===== config.mk =====
export PLATFORM = asap7
export DESIGN_NAME = phase_ack_ctrl
export DESIGN_NICKNAME = d
export VERILOG_FILES = /design/src/rtl/phase_ack_pkg.sv /design/src/rtl/phase_slot_fsm.sv /design/src/rtl/phase_ack_ctrl.sv
export SDC_FILE = /design/constraint.sdc
export NUM_CORES = 1
export LEC_CHECK = 0
export ABC_AREA = 0
export BUFFER_PORTS_ARGS = -buffer_cell BUFx2_ASAP7_75t_R
export CELL_PAD_IN_SITES_DETAIL_PLACEMENT = 0
export CELL_PAD_IN_SITES_GLOBAL_PLACEMENT = 1
export CORE_UTILIZATION = 49
export CORNER = WC
export DETAILED_ROUTE_END_ITERATION = 16
export HOLD_SLACK_MARGIN = 5.0
export PLACE_DENSITY = 0.85
export REMOVE_ABC_BUFFERS = 1
export SETUP_SLACK_MARGIN = 40.0
export SYNTH_ARGS = -nofsm -noshare
export SYNTH_HDL_FRONTEND = slang
export SYNTH_SLANG_ARGS = --single-unit

===== constraint.sdc =====
# times in ps, capacitances in fF
create_clock -name clk -period 530 [get_ports clk]
set_input_delay 79.5 -clock clk [delete_from_list [all_inputs] [get_ports clk]]
set_output_delay 79.5 -clock clk [all_outputs]
set_load 10 [all_outputs]

===== src/rtl/phase_ack_pkg.sv =====
// phase_ack_pkg: shared dual-rail codes, slot state encoding and code helpers
//   PH_NULL/PH_D0/PH_D1/PH_INV : dual-rail token codes seen on the phase ring
//   slot_state_t               : per-slot handshake state
//   is_data()                  : true for DATA0/DATA1 codes
package phase_ack_pkg;
  localparam logic [1:0] PH_NULL = 2'b00;
  localparam logic [1:0] PH_D0   = 2'b01;
  localparam logic [1:0] PH_D1   = 2'b10;
  localparam logic [1:0] PH_INV  = 2'b11;
  typedef enum logic [1:0] {IDLE, BUSY, ACK_HI, ACK_LO} slot_state_t;
  function automatic logic is_data(input logic [1:0] c);
    return c == PH_D0 || c == PH_D1;
  endfunction
endpackage


===== src/rtl/phase_slot_fsm.sv =====
// phase_slot_fsm: one ring phase slot - synchronizer, debounce, handshake FSM, done capture, timeout
//   clk, rst            : clock, asynchronous active-high reset
//   i_enable            : allows IDLE to accept a new token
//   i_ph[1:0]           : asynchronous dual-rail token
//   i_done[N-1:0]       : consumer completion pulses
//   o_evt[N-1:0]        : token-arrived pulse to every consumer
//   o_tok_val           : data bit of the last accepted token
//   o_ack               : acknowledge to the ring (high in ACK_HI)
//   o_busy              : slot not in IDLE
//   o_err_code          : invalid code or code change while BUSY (this cycle)
//   o_err_timeout       : slot has waited TIMEOUT cycles in BUSY/ACK_HI (one pulse)
//   o_ack_lo_entry      : slot is entering ACK_LO at the next edge
module phase_slot_fsm
  import phase_ack_pkg::*;
#(
  parameter int N           = 1,
  parameter int SYNC_STAGES = 2,
  parameter int TIMEOUT     = 1024
) (
  input  logic         clk,
  input  logic         rst,
  input  logic         i_enable,
  input  logic [1:0]   i_ph,
  input  logic [N-1:0] i_done,
  output logic [N-1:0] o_evt,
  output logic         o_tok_val,
  output logic         o_ack,
  output logic         o_busy,
  output logic         o_err_code,
  output logic         o_err_timeout,
  output logic         o_ack_lo_entry
);
  localparam int CW = $clog2(TIMEOUT + 1);
  localparam logic [CW-1:0] T_MAX = CW'(TIMEOUT);
  localparam logic [CW-1:0] T_HIT = CW'(TIMEOUT - 1);

  logic [SYNC_STAGES-1:0][1:0] r_sync;
  logic [1:0]    r_prev;
  slot_state_t   r_state, w_next;
  logic [N-1:0]  r_cap, r_evt;
  logic          r_tok;
  logic [CW-1:0] r_cnt;
  logic [1:0]    w_code;
  logic          w_stable, w_inv, w_data, w_null, w_all_done, w_accept, w_timing;

  assign w_code     = r_sync[SYNC_STAGES-1];
  // a code only counts once two consecutive synchronized samples agree
  assign w_stable   = w_code == r_prev;
  assign w_inv      = w_stable && w_code == PH_INV;
  assign w_data     = w_stable && is_data(w_code);
  assign w_null     = w_stable && w_code == PH_NULL;
  assign w_all_done = &(r_cap | i_done);
  assign w_accept   = r_state == IDLE && w_next == BUSY;
  assign w_timing   = r_state == BUSY || r_state == ACK_HI;
  assign o_evt      = r_evt;
  assign o_tok_val  = r_tok;

  always_ff @(posedge clk or posedge rst) begin
    if (rst) r_state <= IDLE;
    else     r_state <= w_next;
  end

  // an INVALID code freezes the slot wherever it is
  always_comb begin
    w_next = w_inv                                   ? r_state :
             (r_state == IDLE && w_data && i_enable) ? BUSY    :
             (r_state == BUSY && w_all_done)         ? ACK_HI  :
             (r_state == ACK_HI && w_null)           ? ACK_LO  :
             (r_state == ACK_LO)                     ? IDLE    : r_state;
  end

  always_comb begin
    o_ack          = r_state == ACK_HI;
    o_busy         = r_state != IDLE;
    o_err_code     = w_inv || (r_state == BUSY && w_data && w_code[1] != r_tok);
    o_err_timeout  = w_timing && r_cnt == T_HIT;
    o_ack_lo_entry = r_state == ACK_HI && w_next == ACK_LO;
  end

  always_ff @(posedge clk or posedge rst) begin
    if (rst) begin
      r_sync <= '0;
      r_prev <= PH_NULL;
      r_cap  <= '0;
      r_evt  <= '0;
      r_tok  <= 1'b0;
      r_cnt  <= '0;
    end else begin
      r_sync <= {r_sync[SYNC_STAGES-2:0], i_ph};
      r_prev <= w_code;
      // capture is zero outside BUSY, so it starts clean on every new token
      r_cap  <= (r_state == BUSY) ? (r_cap | i_done) : '0;
      r_evt  <= {N{w_accept}};
      r_tok  <= w_accept ? w_code[1] : r_tok;
      // saturates at TIMEOUT so the timeout pulse fires once per wait
      r_cnt  <= (w_next != r_state)          ? '0            :
                (w_timing && r_cnt != T_MAX) ? r_cnt + 1'b1  : r_cnt;
    end
  end
endmodule


===== src/rtl/phase_ack_ctrl.sv =====
// phase_ack_ctrl: sequences the three-stage dual-rail phase ring and its acknowledges
//   clk, rst                 : clock, asynchronous active-high reset
//   enable                   : lets idle slots accept tokens
//   clear_err                : clears the sticky error flags
//   ph0_i/ph1_i/ph2_i        : asynchronous dual-rail phase tokens
//   evt0_o/evt1_o/evt2_o     : token-arrived pulses to the consumers
//   tok_val_o                : data bit last accepted per slot
//   done0_i/done1_i/done2_i  : consumer completion pulses
//   ack_ph01_o..ack_ph03_o   : ring ackInPH01..03 (slot 0)
//   ack_ph1_o, ack_ph2_o     : ring ackInPH1, ackInPH2
//   rev_cnt_o                : completed revolutions (slot 2 entering ACK_LO)
//   err_code_o, err_timeout_o: sticky error flags
//   slot_busy_o              : per-slot not-IDLE
module phase_ack_ctrl
  import phase_ack_pkg::*;
#(
  parameter int SYNC_STAGES = 2,
  parameter int TIMEOUT     = 1024,
  parameter int CNT_W       = 16
) (
  input  logic             clk,
  input  logic             rst,
  input  logic             enable,
  input  logic             clear_err,
  input  logic [1:0]       ph0_i,
  input  logic [1:0]       ph1_i,
  input  logic [1:0]       ph2_i,
  output logic [2:0]       evt0_o,
  output logic             evt1_o,
  output logic             evt2_o,
  output logic [2:0]       tok_val_o,
  input  logic [2:0]       done0_i,
  input  logic             done1_i,
  input  logic             done2_i,
  output logic             ack_ph01_o,
  output logic             ack_ph02_o,
  output logic             ack_ph03_o,
  output logic             ack_ph1_o,
  output logic             ack_ph2_o,
  output logic [CNT_W-1:0] rev_cnt_o,
  output logic             err_code_o,
  output logic             err_timeout_o,
  output logic [2:0]       slot_busy_o
);
  logic [2:0]       w_err_code, w_err_to;
  logic             w_ack0, w_rev_tick;
  logic [1:0]       w_lo_unused;
  logic [CNT_W-1:0] r_rev;
  logic             r_err_code, r_err_to;

  phase_slot_fsm #(.N(3), .SYNC_STAGES(SYNC_STAGES), .TIMEOUT(TIMEOUT)) u_slot0 (
    .clk(clk), .rst(rst), .i_enable(enable), .i_ph(ph0_i), .i_done(done0_i),
    .o_evt(evt0_o), .o_tok_val(tok_val_o[0]), .o_ack(w_ack0), .o_busy(slot_busy_o[0]),
    .o_err_code(w_err_code[0]), .o_err_timeout(w_err_to[0]), .o_ack_lo_entry(w_lo_unused[0])
  );

  phase_slot_fsm #(.N(1), .SYNC_STAGES(SYNC_STAGES), .TIMEOUT(TIMEOUT)) u_slot1 (
    .clk(clk), .rst(rst), .i_enable(enable), .i_ph(ph1_i), .i_done(done1_i),
    .o_evt(evt1_o), .o_tok_val(tok_val_o[1]), .o_ack(ack_ph1_o), .o_busy(slot_busy_o[1]),
    .o_err_code(w_err_code[1]), .o_err_timeout(w_err_to[1]), .o_ack_lo_entry(w_lo_unused[1])
  );

  phase_slot_fsm #(.N(1), .SYNC_STAGES(SYNC_STAGES), .TIMEOUT(TIMEOUT)) u_slot2 (
    .clk(clk), .rst(rst), .i_enable(enable), .i_ph(ph2_i), .i_done(done2_i),
    .o_evt(evt2_o), .o_tok_val(tok_val_o[2]), .o_ack(ack_ph2_o), .o_busy(slot_busy_o[2]),
    .o_err_code(w_err_code[2]), .o_err_timeout(w_err_to[2]), .o_ack_lo_entry(w_rev_tick)
  );

  assign ack_ph01_o    = w_ack0;
  assign ack_ph02_o    = w_ack0;
  assign ack_ph03_o    = w_ack0;
  assign rev_cnt_o     = r_rev;
  assign err_code_o    = r_err_code;
  assign err_timeout_o = r_err_to;

  // a fresh error event in the clearing cycle keeps the flag set
  always_ff @(posedge clk or posedge rst) begin
    if (rst) begin
      r_rev      <= '0;
      r_err_code <= 1'b0;
      r_err_to   <= 1'b0;
    end else begin
      r_rev      <= r_rev + CNT_W'(w_rev_tick);
      r_err_code <= (|w_err_code) || (r_err_code && !clear_err);
      r_err_to   <= (|w_err_to) || (r_err_to && !clear_err);
    end
  end
endmodule


==> impl_metrics.prom, run 1 <==
# TYPE chip_impl_metric gauge
chip_impl_metric{name="crit_path_max_fanout",unit=""} 6
chip_impl_info{name="cts_tree",value="built"} 1
chip_impl_metric{name="syn_avg_cell_area",unit="µm²"} 0.154
chip_impl_metric{name="period_share",unit="%"} 89.7
chip_impl_metric{name="die_area",unit="µm²"} 176
chip_impl_metric{name="grt_util_all_layers",unit="%"} 7.20
chip_impl_metric{name="timing_hold_violations_final",unit=""} 0
chip_impl_metric{name="drcViolationCount",unit=""} 0
chip_impl_metric{name="ys_types",unit=""} 28
chip_impl_metric{name="die-width",unit="µm"} 13.3
chip_impl_metric{name="transition_time_of_the_tightest_slew_check_pin",unit="ps"} 189
chip_impl_metric{name="htree_num_levels",unit=""} 3
chip_impl_metric{name="largest_net_degree_at_the_start_of_global_routing",unit=""} 41
chip_impl_metric{name="ys_ff_latch",unit=""} 86
chip_impl_metric{name="num_antenna_cells",unit=""} 0
chip_impl_metric{name="area_of_the_multi_input_gates",unit="µm²"} 24.7
chip_impl_metric{name="areaGrowthSynthToFinish",unit="%"} 16.7
chip_impl_metric{name="setup_slack",unit="ps"} 54.7
chip_impl_metric{name="finalMaxSlewViolations",unit=""} 0
chip_impl_info{name="worst_r2r_startpoint",value="u_slot2.r_state[0]"} 1
chip_impl_metric{name="number_of_filler_instances_in_the_final_layout",unit=""} 678
chip_impl_metric{name="worstRegToRegCells",unit=""} 5
chip_impl_metric{name="finalClockSkew",unit="ps"} 7.09
chip_impl_metric{name="power.density",unit="nW/µm²"} 5800
chip_impl_metric{name="post_dp_cell_area",unit="µm²"} 70.0
chip_impl_metric{name="globalRoute.totalOverflow",unit=""} 0
chip_impl_metric{name="netlist_area",unit="µm²"} 62.1
chip_impl_info{name="cts.root.buffer_cell",value="BUFx4"} 1
chip_impl_metric{name="drt_iter0_drc",unit=""} 117
chip_impl_metric{name="viasPerCell",unit=""} 6.38
chip_impl_metric{name="slew_headroom",unit="%"} 40.8
chip_impl_metric{name="grt_first_pass_wirelength",unit="µm"} 1680
chip_impl_info{name="hold-path-endpoint",value="u_slot0.r_cap[0]"} 1
chip_impl_metric{name="initial_utilization",unit="%"} 50.1
chip_impl_metric{name="die_span_y",unit="µm"} 13.3
chip_impl_metric{name="drv.max_cap_violation_count",unit=""} 0
chip_impl_metric{name="power.leakage",unit="nW"} 702
chip_impl_metric{name="place_congestion",unit=""} 0.528
chip_impl_metric{name="ant_nets",unit=""} 0
chip_impl_metric{name="post_route_cells_drive_above_1_share",unit="%"} 31.7
chip_impl_metric{name="peak_clock_frequency_supported_by_timing",unit="GHz"} 2.10
chip_impl_metric{name="post_cts_resized",unit=""} 0
chip_impl_metric{name="setup.reg_to_reg.worst_slack",unit="ps"} 55
chip_impl_metric{name="dpl_worst_slack",unit="ps"} 60.0
chip_impl_metric{name="port_buffers",unit=""} 48
chip_impl_info{name="synth_top_flop_cell",value="DFFASRHQNx1"} 1
chip_impl_metric{name="cts_inserted_buffers",unit=""} 9
chip_impl_metric{name="worst-endpoint-required",unit="ps"} 596
chip_impl_metric{name="first_pass_iters",unit=""} 4
chip_impl_metric{name="clock-sinks",unit=""} 86
chip_impl_info{name="crit_path_end_kind",value="flop"} 1
chip_impl_info{name="critical_path_class",value="flop to flop"} 1
chip_impl_metric{name="routedWlPerCell",unit="µm"} 1.58
chip_impl_metric{name="holdPathStages",unit=""} 3
chip_impl_metric{name="totalWireLength",unit="µm"} 988
chip_impl_metric{name="critPathArrivalTime",unit="ps"} 541
chip_impl_metric{name="post_route_design_area",unit="µm²"} 72.4
chip_impl_info{name="timing.rr.end",value="rev_cnt_o[12]"} 1
chip_impl_metric{name="synth.yosys.warnings",unit=""} 1
chip_impl_metric{name="ctsLongestPathBuffers",unit=""} 2
chip_impl_metric{name="worst_ir_drop_vdd",unit="mV"} 4.66
chip_impl_metric{name="via_count",unit=""} 3982
chip_impl_metric{name="fin_nets",unit=""} 552
chip_impl_metric{name="detailedPlacementHpwl",unit="µm"} 723
chip_impl_info{name="start_kind",value="flop"} 1
chip_impl_metric{name="via_count_of_the_first_global_routing_pass",unit=""} 3865
chip_impl_metric{name="design.core.area",unit="µm²"} 124
chip_impl_metric{name="hold_ws",unit="ps"} 15.6
chip_impl_metric{name="clkLatencyLatePin",unit="ps"} 95
chip_impl_metric{name="floorplan.io_pins",unit=""} 49
chip_impl_metric{name="fp-row-count",unit=""} 41
chip_impl_metric{name="clk_transition_reported_paths",unit="ps"} 41
chip_impl_info{name="hold_start",value="done0_i[0]"} 1
chip_impl_metric{name="synth.yosys.seq_area_share",unit="%"} 52.5
chip_impl_info{name="grt_setup_unrepaired",value="no"} 1
chip_impl_metric{name="async_flop_share",unit="%"} 100
chip_impl_info{name="worstHoldPathType",value="primary input to flop"} 1
chip_impl_metric{name="final-seq-area",unit="µm²"} 32.6
chip_impl_metric{name="report.final.setup_viol",unit=""} 0
chip_impl_metric{name="post_synthesis_instance_total",unit=""} 403
chip_impl_info{name="status",value="completed"} 1
chip_impl_info{name="most-common-layout-cells",value="86 x DFFASRHQNx1, 86 x TIEHIx1, 67 x BUFx2, 57 x INVx1, 25 x AND2x2"} 1
chip_impl_metric{name="period_needed",unit="ps"} 475
chip_impl_metric{name="fin_tns_setup",unit="ps"} 0
what timing repair did:
action	CTS	global route
setup buffers	0	1
hold buffers	11	1
hold endpoints to repair	6	1
endpoints found under the setup margin	0	2
power breakdown:
part | internal [mW] | switching [mW]
Clock | 0.0292 | 0.0505
Combinational | 0.0722 | 0.106
Sequential | 0.137 | 0.0239
Total | 0.239 | 0.181
worst max-delay path by stage:
| stage | to | cells after the start | from |
|---|---|---|---|
| after floorplan | err_code_o | 1 | rst |
| after global placement | rev_cnt_o[12] | 5 | u_slot2.r_state[0] |
| after detailed placement | rev_cnt_o[12] | 5 | u_slot2.r_state[0] |
| after CTS | rev_cnt_o[12] | 5 | u_slot2.r_state[0] |
| after global routing | rev_cnt_o[12] | 5 | u_slot2.r_state[0] |
| final | rev_cnt_o[12] | 5 | u_slot2.r_state[0] |
kinds of logic after synthesis:
family,Yosys count,synth area share [%]
AO/OA/AOI/OAI,52,9.59
XOR/XNOR,35,9.12
buffers and inverters,88,7.66
flip-flops,86,52.5
other,1,0.0705
AND/OR/NAND/NOR,141,21.0
routing by layer:
layer  track usage (%)  wire [µm]
M2                16.0        380
M3                14.5        497
M4                2.11         78
M5                2.89         33
M6                   0          0
M7                   0          0
registers in the layout, indices dropped and copies added (netlist names), 3 cells and up:
name           flops
rev_cnt_o         16
u_slot0.r_cap      3
u_slot0.r_cnt     11
u_slot1.r_cnt     11
u_slot2.r_cnt     11
worst max-delay path, cell delays in order, from the launching register on:
cell and delay [ps]:
DFFASRHQNx1 118, INVx1 42, OR5x1 95, OR4x1 81, OR4x1 64, XNOR2x2 45
cell usage after synthesis (4+ instances only):
cell,number,area [µm²]
OA21x2,14,1.43
DFFASRHQNx1,86,32.6
NOR2x1,12,1.05
OR3x1,20,1.75
OR5x1,7,0.816
XOR2x2,13,2.08
AND3x1,20,1.75
XNOR2x2,19,3.05
OA211x2,11,1.28
OAI21x1,12,1.40
INVx1,58,2.54
BUFx2,28,2.04
OR2x2,5,0.437
NAND2x1,21,1.84
AND4x1,8,0.816
AO21x1,4,0.350
AND2x2,25,2.19
OR4x1,19,1.94
AND5x1,4,0.467
final cells by class:
| type | instances | area share, % |
|---|---|---|
| Tap cell | 82 | 3.30 |
| Clock inverter | 6 | 0.624 |
| Sequential cell | 86 | 45.0 |
| Clock buffer | 10 | 1.37 |
| Timing Repair Buffer | 68 | 6.92 |
| Inverter | 58 | 3.54 |
| Multi-Input combinational cell | 228 | 34.0 |
| Tie cell | 86 | 5.19 |
metrics by stage:
| stage | utilization (%) | cells | power, mW |
|---|---|---|---|
| floorplan | - | 458 | 0.311 |
| global placement | 56.6 | 595 | 0.341 |
| detailed placement | 56.6 | 595 | 0.342 |
| CTS | 58.4 | 622 | 0.422 |
| global route | 58.5 | 624 | 0.437 |
| finish | 58.5 | 624 | 0.420 |
(Power assumes the default switching activity.)
==> run 2: changes to the inputs <==
--- a/config.mk
+++ b/config.mk
@@ -7,15 +7,15 @@
 export LEC_CHECK = 0
 export ABC_AREA = 0
 export BUFFER_PORTS_ARGS = -buffer_cell BUFx2_ASAP7_75t_R
-export CELL_PAD_IN_SITES_DETAIL_PLACEMENT = 0
-export CELL_PAD_IN_SITES_GLOBAL_PLACEMENT = 1
-export CORE_UTILIZATION = 49
+export CELL_PAD_IN_SITES_DETAIL_PLACEMENT = 2
+export CELL_PAD_IN_SITES_GLOBAL_PLACEMENT = 2
+export CORE_UTILIZATION = 42
 export CORNER = WC
+export CTS_BUF_LIST = BUFx8_ASAP7_75t_R
 export DETAILED_ROUTE_END_ITERATION = 16
 export HOLD_SLACK_MARGIN = 5.0
-export PLACE_DENSITY = 0.85
+export PLACE_DENSITY = 0.86
 export REMOVE_ABC_BUFFERS = 1
-export SETUP_SLACK_MARGIN = 40.0
 export SYNTH_ARGS = -nofsm -noshare
 export SYNTH_HDL_FRONTEND = slang
 export SYNTH_SLANG_ARGS = --single-unit
==> run 2 against run 1 <==
- worst hold slack improved by 10 ps
- count of clock-buffer cells in the layout up 3
- total power rose by 9.6%
- first-iteration DRC count down 30%
- die area up 14%
- global-route usage rose by 0.79 points
- flip-flop and latch count unchanged
- setup slack lost 3.8 ps
- critical path type unchanged
==> impl_metrics.prom, run 2 (synthesized netlist as in run 1, its figures left out) <==
# TYPE chip_impl_metric gauge
chip_impl_metric{name="number_of_filler_instances_in_the_final_layout",unit=""} 938
chip_impl_metric{name="largest_net_degree_at_the_start_of_global_routing",unit=""} 66
chip_impl_metric{name="htree_num_levels",unit=""} 3
chip_impl_metric{name="fin_nets",unit=""} 543
chip_impl_metric{name="period_share",unit="%"} 90.4
chip_impl_metric{name="holdPathStages",unit=""} 2
chip_impl_metric{name="clock-sinks",unit=""} 86
chip_impl_metric{name="placed_cells_incl_taps",unit=""} 599
chip_impl_metric{name="wl_m3",unit="µm"} 675
chip_impl_metric{name="post_route_cells_drive_above_1_share",unit="%"} 30.6
chip_impl_metric{name="finalMaxSlewViolations",unit=""} 0
chip_impl_metric{name="finalClockSkew",unit="ps"} 5.70
chip_impl_metric{name="grt_util_all_layers",unit="%"} 7.99
chip_impl_info{name="cts.root.buffer_cell",value="BUFx8"} 1
chip_impl_metric{name="dpl_worst_slack",unit="ps"} 55.8
chip_impl_metric{name="grt_first_pass_wirelength",unit="µm"} 2010
chip_impl_info{name="grt_setup_unrepaired",value="no"} 1
chip_impl_info{name="timing.rr.end",value="rev_cnt_o[12]"} 1
chip_impl_metric{name="globalRoute.totalOverflow",unit=""} 0
chip_impl_metric{name="critPathArrivalTime",unit="ps"} 527
chip_impl_metric{name="layout.core_utilization",unit="%"} 50.8
chip_impl_metric{name="layoutNonFillerInstCount",unit=""} 621
chip_impl_metric{name="report.final.setup_viol",unit=""} 0
chip_impl_metric{name="drt_iter0_drc",unit=""} 82
chip_impl_metric{name="slew_headroom",unit="%"} 26.7
chip_impl_metric{name="worstRegToRegCells",unit=""} 5
chip_impl_metric{name="clock_power_share",unit="%"} 25.4
chip_impl_metric{name="worst_ir_drop_vdd",unit="mV"} 1.38
chip_impl_info{name="crit_path_end_kind",value="flop"} 1
chip_impl_metric{name="netSwitchingPower",unit="µW"} 185
chip_impl_metric{name="worst-endpoint-required",unit="ps"} 578
chip_impl_info{name="status",value="completed"} 1
chip_impl_metric{name="setup.reg_to_reg.worst_slack",unit="ps"} 51
chip_impl_metric{name="seq_pwr_share",unit="%"} 35.7
chip_impl_metric{name="crit_path_max_fanout",unit=""} 6
chip_impl_metric{name="power_share_of_the_combinational_group",unit="%"} 38.8
chip_impl_metric{name="power.leakage",unit="nW"} 717
chip_impl_info{name="endpoint",value="rev_cnt_o[12]"} 1
chip_impl_metric{name="peak_clock_frequency_supported_by_timing",unit="GHz"} 2.09
chip_impl_metric{name="m4RoutedLength",unit="µm"} 71
chip_impl_metric{name="initial_utilization",unit="%"} 43.2
chip_impl_metric{name="post_route_design_area",unit="µm²"} 73.0
chip_impl_metric{name="via_count",unit=""} 4026
chip_impl_metric{name="largest_reg_flops",unit=""} 16
chip_impl_metric{name="floorplan.io_pins",unit=""} 49
chip_impl_metric{name="post_cts_resized",unit=""} 0
chip_impl_metric{name="p_total",unit="µW"} 460
chip_impl_info{name="cts_tree",value="built"} 1
chip_impl_metric{name="areaGrowthSynthToFinish",unit="%"} 17.6
chip_impl_metric{name="post_dp_cell_area",unit="µm²"} 70.1
chip_impl_metric{name="first_pass_iters",unit=""} 3
chip_impl_metric{name="ctsLongestPathBuffers",unit=""} 2
chip_impl_metric{name="port_buffers",unit=""} 48
chip_impl_metric{name="fp-row-count",unit=""} 44
chip_impl_metric{name="fin_tns_setup",unit="ps"} 0
chip_impl_metric{name="setup_slack",unit="ps"} 51.0
chip_impl_info{name="most-common-layout-cells",value="86 x DFFASRHQNx1, 86 x TIEHIx1, 58 x BUFx2, 57 x INVx1, 25 x AND2x2"} 1
chip_impl_info{name="worstSetupStartpoint",value="u_slot2.r_state[0]"} 1
chip_impl_metric{name="clkLatencyLatePin",unit="ps"} 79
chip_impl_info{name="worst_r2r_startpoint",value="u_slot2.r_state[0]"} 1
chip_impl_metric{name="timing_hold_violations_final",unit=""} 0
chip_impl_metric{name="design.core.area",unit="µm²"} 144
chip_impl_metric{name="cts_inserted_buffers",unit=""} 9
chip_impl_metric{name="detailedPlacementHpwl",unit="µm"} 887
chip_impl_metric{name="ant_nets",unit=""} 0
chip_impl_metric{name="drcViolationCount",unit=""} 0
chip_impl_metric{name="hold_ws",unit="ps"} 25.9
chip_impl_metric{name="totalWireLength",unit="µm"} 1240
chip_impl_metric{name="transition_time_of_the_tightest_slew_check_pin",unit="ps"} 235
chip_impl_metric{name="drt-m2-wl",unit="µm"} 456
chip_impl_metric{name="die_area",unit="µm²"} 200
chip_impl_info{name="start_kind",value="flop"} 1
chip_impl_metric{name="die_span_y",unit="µm"} 14.2
chip_impl_metric{name="power.density",unit="nW/µm²"} 6310
chip_impl_metric{name="die-width",unit="µm"} 14.2
chip_impl_metric{name="drv.max_cap_violation_count",unit=""} 0
chip_impl_metric{name="routedWlPerCell",unit="µm"} 1.99
chip_impl_metric{name="power.share.switching",unit="%"} 40.1
chip_impl_metric{name="num_antenna_cells",unit=""} 0
chip_impl_info{name="critical_path_class",value="flop to flop"} 1
chip_impl_metric{name="place_congestion",unit=""} 0.561
chip_impl_metric{name="viasPerCell",unit=""} 6.48
chip_impl_metric{name="power_report.internal_total",unit="µW"} 275
chip_impl_metric{name="period_needed",unit="ps"} 479
chip_impl_metric{name="clk_transition_reported_paths",unit="ps"} 27
chip_impl_info{name="worstHoldPathType",value="primary input to flop"} 1
chip_impl_metric{name="via_count_of_the_first_global_routing_pass",unit=""} 4037
[run 2: cell count changes in the layout (fill, tap and decap cells not counted), moves of 2 or more]
cell / change
INVx3: -5
BUFx4: -9
INVx2: +2
BUFx8: +13
BUFx2: -9
[run 2: final cells by class]
type                    instances  area [µm²]  share of cell area (%)
clock buffers                  13        2.27                    3.12
tie cells                      86        3.76                    5.15
flip-flops and latches         86        32.6                    44.7
repair buffers                 59        4.37                    5.99
multi-input cells             228        24.7                    33.8
inverters                      58        2.58                    3.54
well taps                      88        2.57                    3.52
clock inverters                 3       0.190                   0.260
[run 2: layer usage]
metal,part of all wire [%],global-route usage (%)
M2,37,16.0
M3,55,17.8
M4,5.7,2.16
M5,2.7,2.94
M6,0,0
M7,0,0
[run 2: power groups by stage]
stage / Clock, mW / Combinational (mW) / Sequential, mW
CTS: 0.119 / 0.179 / 0.165
floorplan: 0 / 0.144 / 0.167
finish: 0.117 / 0.179 / 0.165
global route: 0.124 / 0.187 / 0.167
global placement: 0 / 0.175 / 0.166
detailed placement: 0 / 0.178 / 0.167
[run 2: how the worst min path moves through the flow]
stage                            from                 to  slack, ps
global route                 ph0_i[0]  u_slot0.r_sync[0]         22
global placement    u_slot0.r_sync[1]  u_slot0.w_code[1]         67
finish                       ph1_i[1]  u_slot1.r_sync[1]         26
CTS                          ph2_i[1]  u_slot2.r_sync[1]         25
detailed placement  u_slot2.r_sync[1]  u_slot2.w_code[1]         68
floorplan                    ph0_i[0]  u_slot0.r_sync[0]         61
[run 2: critical path, cell delays in order (launching register included)]
cell and delay (ps):
DFFASRHQNx1 116, INVx1 44, OR5x1 97, OR4x1 82, OR4x1 64, XNOR2x2 45
[run 2: repair_timing]
item | 4_1_cts | 5_1_grt
hold buffers | 6 | 0
endpoints found under the setup margin | 0 | 0
hold endpoints to repair | 6 | 0
setup buffers | 0 | 0
==> run 3: changes to the inputs <==
--- a/config.mk
+++ b/config.mk
@@ -15,7 +15,6 @@
 export DETAILED_ROUTE_END_ITERATION = 16
 export HOLD_SLACK_MARGIN = 5.0
 export PLACE_DENSITY = 0.86
-export REMOVE_ABC_BUFFERS = 1
 export SYNTH_ARGS = -nofsm -noshare
 export SYNTH_HDL_FRONTEND = slang
 export SYNTH_SLANG_ARGS = --single-unit
==> run 3 against run 2 <==
- clock power shrank 9%
- count of clock-buffer cells in the layout shrank 2
- setup slack gained 3.1 ps
- combinational power is essentially flat
- global-route usage shrank 0.63 points
- sequential power is essentially flat
- non-clock buffer count grew 1
- final area shrank 0.26%
- critical path depth is the same
- highest routed layer unchanged
==> impl_metrics.prom, run 3 (synthesized netlist as in run 1, its figures left out) <==
# TYPE chip_impl_metric gauge
chip_impl_metric{name="ctsLongestPathBuffers",unit=""} 2
chip_impl_info{name="crit_path_end_kind",value="flop"} 1
chip_impl_metric{name="placed_cells_incl_taps",unit=""} 600
chip_impl_metric{name="globalRoute.totalOverflow",unit=""} 0
chip_impl_metric{name="num_antenna_cells",unit=""} 0
chip_impl_metric{name="place_congestion",unit=""} 0.533
chip_impl_metric{name="period_needed",unit="ps"} 476
chip_impl_metric{name="fp-row-count",unit=""} 44
chip_impl_metric{name="fin_tns_setup",unit="ps"} 0
chip_impl_metric{name="report.final.setup_viol",unit=""} 0
chip_impl_metric{name="slew_headroom",unit="%"} 45.6
chip_impl_info{name="cts_tree",value="built"} 1
chip_impl_metric{name="first_pass_iters",unit=""} 3
chip_impl_metric{name="wl_m3",unit="µm"} 595
chip_impl_metric{name="setup_slack",unit="ps"} 54.0
chip_impl_metric{name="crit_path_max_fanout",unit=""} 6
chip_impl_metric{name="worstRegToRegCells",unit=""} 5
chip_impl_metric{name="die-width",unit="µm"} 14.2
chip_impl_metric{name="detailedPlacementHpwl",unit="µm"} 855
chip_impl_metric{name="cp_num_cells",unit=""} 5
chip_impl_info{name="worst_r2r_startpoint",value="u_slot2.r_state[0]"} 1
chip_impl_metric{name="layout.core_utilization",unit="%"} 50.7
chip_impl_metric{name="number_of_filler_instances_in_the_final_layout",unit=""} 943
chip_impl_metric{name="layoutNonFillerInstCount",unit=""} 622
chip_impl_info{name="cts.root.buffer_cell",value="BUFx8"} 1
chip_impl_metric{name="post_route_cells_drive_above_1_share",unit="%"} 30.3
chip_impl_metric{name="hold_ws",unit="ps"} 28.3
chip_impl_metric{name="timing.critical_path.buf_inv",unit=""} 1
chip_impl_info{name="most-common-layout-cells",value="86 x DFFASRHQNx1, 86 x TIEHIx1, 59 x INVx1, 59 x BUFx2, 25 x AND2x2"} 1
chip_impl_metric{name="period_share",unit="%"} 89.8
chip_impl_metric{name="clk_transition_reported_paths",unit="ps"} 24
chip_impl_metric{name="clock-sinks",unit=""} 86
chip_impl_metric{name="die_area",unit="µm²"} 200
chip_impl_metric{name="cts_inserted_buffers",unit=""} 9
chip_impl_metric{name="design.core.area",unit="µm²"} 144
chip_impl_metric{name="power.density",unit="nW/µm²"} 6180
chip_impl_info{name="status",value="completed"} 1
chip_impl_metric{name="postCtsSetupRepairBufs",unit=""} 0
chip_impl_metric{name="drcViolationCount",unit=""} 0
chip_impl_metric{name="clkLatencyLatePin",unit="ps"} 77
chip_impl_metric{name="drt_iter0_drc",unit=""} 92
chip_impl_metric{name="peak_clock_frequency_supported_by_timing",unit="GHz"} 2.10
chip_impl_metric{name="fin_nets",unit=""} 544
chip_impl_metric{name="holdPathStages",unit=""} 2
chip_impl_metric{name="cts.hold.buffers_added",unit=""} 6
chip_impl_metric{name="post_cts_resized",unit=""} 0
chip_impl_metric{name="timing_hold_violations_final",unit=""} 0
chip_impl_metric{name="finalClockSkew",unit="ps"} 4.63
chip_impl_metric{name="die_span_y",unit="µm"} 14.2
chip_impl_info{name="hold_start",value="ph1_i[0]"} 1
chip_impl_metric{name="worst-endpoint-required",unit="ps"} 577
chip_impl_metric{name="ant_nets",unit=""} 0
chip_impl_metric{name="routedWlPerCell",unit="µm"} 1.83
chip_impl_metric{name="finalMaxSlewViolations",unit=""} 0
chip_impl_info{name="worst_path_dominant_cell_family",value="simple AND/OR/NAND/NOR gates"} 1
chip_impl_metric{name="drt-m2-wl",unit="µm"} 444
chip_impl_metric{name="totalWireLength",unit="µm"} 1140
chip_impl_metric{name="via_count",unit=""} 3953
chip_impl_info{name="timing.rr.end",value="rev_cnt_o[9]"} 1
chip_impl_info{name="start_kind",value="flop"} 1
chip_impl_metric{name="grt_first_pass_wirelength",unit="µm"} 1890
chip_impl_info{name="worstSetupStartpoint",value="u_slot2.r_state[0]"} 1
chip_impl_metric{name="grt_util_all_layers",unit="%"} 7.36
chip_impl_metric{name="largest_reg_flops",unit=""} 16
chip_impl_metric{name="transition_time_of_the_tightest_slew_check_pin",unit="ps"} 174
chip_impl_metric{name="areaGrowthSynthToFinish",unit="%"} 17.3
chip_impl_info{name="cp_cell_sequence",value="INVx1, OR5x1, OR4x1, OR3x1, XNOR2x2"} 1
chip_impl_metric{name="port_buffers",unit=""} 48
chip_impl_metric{name="setup.reg_to_reg.worst_slack",unit="ps"} 54
chip_impl_metric{name="largest_net_degree_at_the_start_of_global_routing",unit=""} 48
chip_impl_metric{name="critPathArrivalTime",unit="ps"} 523
chip_impl_metric{name="worst_path_largest_cell_delay",unit="ps"} 116
chip_impl_metric{name="drv.max_cap_violation_count",unit=""} 0
chip_impl_metric{name="dpl_worst_slack",unit="ps"} 57.8
chip_impl_metric{name="worst_ir_drop_vdd",unit="mV"} 1.91
chip_impl_info{name="grt_setup_unrepaired",value="no"} 1
chip_impl_metric{name="power.leakage",unit="nW"} 712
chip_impl_info{name="critical_path_class",value="flop to flop"} 1
chip_impl_metric{name="floorplan.io_pins",unit=""} 49
chip_impl_metric{name="htree_num_levels",unit=""} 3
chip_impl_info{name="hold-path-endpoint",value="u_slot1.r_sync[0]"} 1
chip_impl_metric{name="m4RoutedLength",unit="µm"} 64
chip_impl_metric{name="via_count_of_the_first_global_routing_pass",unit=""} 4031
chip_impl_metric{name="initial_utilization",unit="%"} 43.2
chip_impl_info{name="worstHoldPathType",value="primary input to flop"} 1
chip_impl_metric{name="viasPerCell",unit=""} 6.36
chip_impl_info{name="critical-path-slowest-cell",value="DFFASRHQNx1"} 1
==> run 3: cell types whose count changed in the layout (fill, tap and decap cells not counted), sizes merged <==
cell	previous run	this run
INV	61	63
BUF	72	71
==> run 3: worst register-to-register path: stages (launching register included) <==
cell and delay (ps):
DFFASRHQNx1 116, INVx1 43, OR5x1 96, OR4x1 91, OR3x1 56, XNOR2x2 45
==> run 3: worst max path at each step <==
stage / to
6_report: rev_cnt_o[9]
5_1_grt: rev_cnt_o[9]
4_1_cts: rev_cnt_o[9]
3_5_place_dp: rev_cnt_o[9]
3_3_place_gp: rev_cnt_o[12]
2_1_floorplan: err_code_o
==> run 3: per-layer routing <==
metal | global-route usage [%] | part of all wire [%] | vias up
M7 | 0 | 0 | -
M6 | 0 | 0 | 0
M5 | 2.69 | 3.1 | 0
M4 | 2.28 | 5.6 | 35
M3 | 15.8 | 52 | 132
M2 | 15.2 | 39 | 2300
M1 | - | - | 1486
==> run 3: through the flow <==
step / power [mW] / area, µm²
after global routing: 0.467 / 72.8
after CTS: 0.453 / 72.8
after detailed placement: 0.345 / 70.1
after global placement: 0.342 / 70.1
final: 0.450 / 72.8
after floorplan: 0.330 / 65.8
==> run 3: cell type report <==
class                   count  area [µm²]  area share (%)
inverters                  58        2.58            3.54
flip-flops and latches     86        32.6            44.8
clock buffers              11        1.92            2.64
multi-input cells         228        24.7            33.9
tie cells                  86        3.76            5.17
clock inverters             5       0.306           0.421
repair buffers             60        4.42            6.07
well taps                  88        2.57            3.52
==> run 3: power by group <==
| part | leakage [nW] | internal (mW) | switching, mW |
|---|---|---|---|
| logic | 494 | 0.0715 | 0.108 |
| registers | 177 | 0.138 | 0.0244 |
| clock network | 40.2 | 0.0572 | 0.0502 |
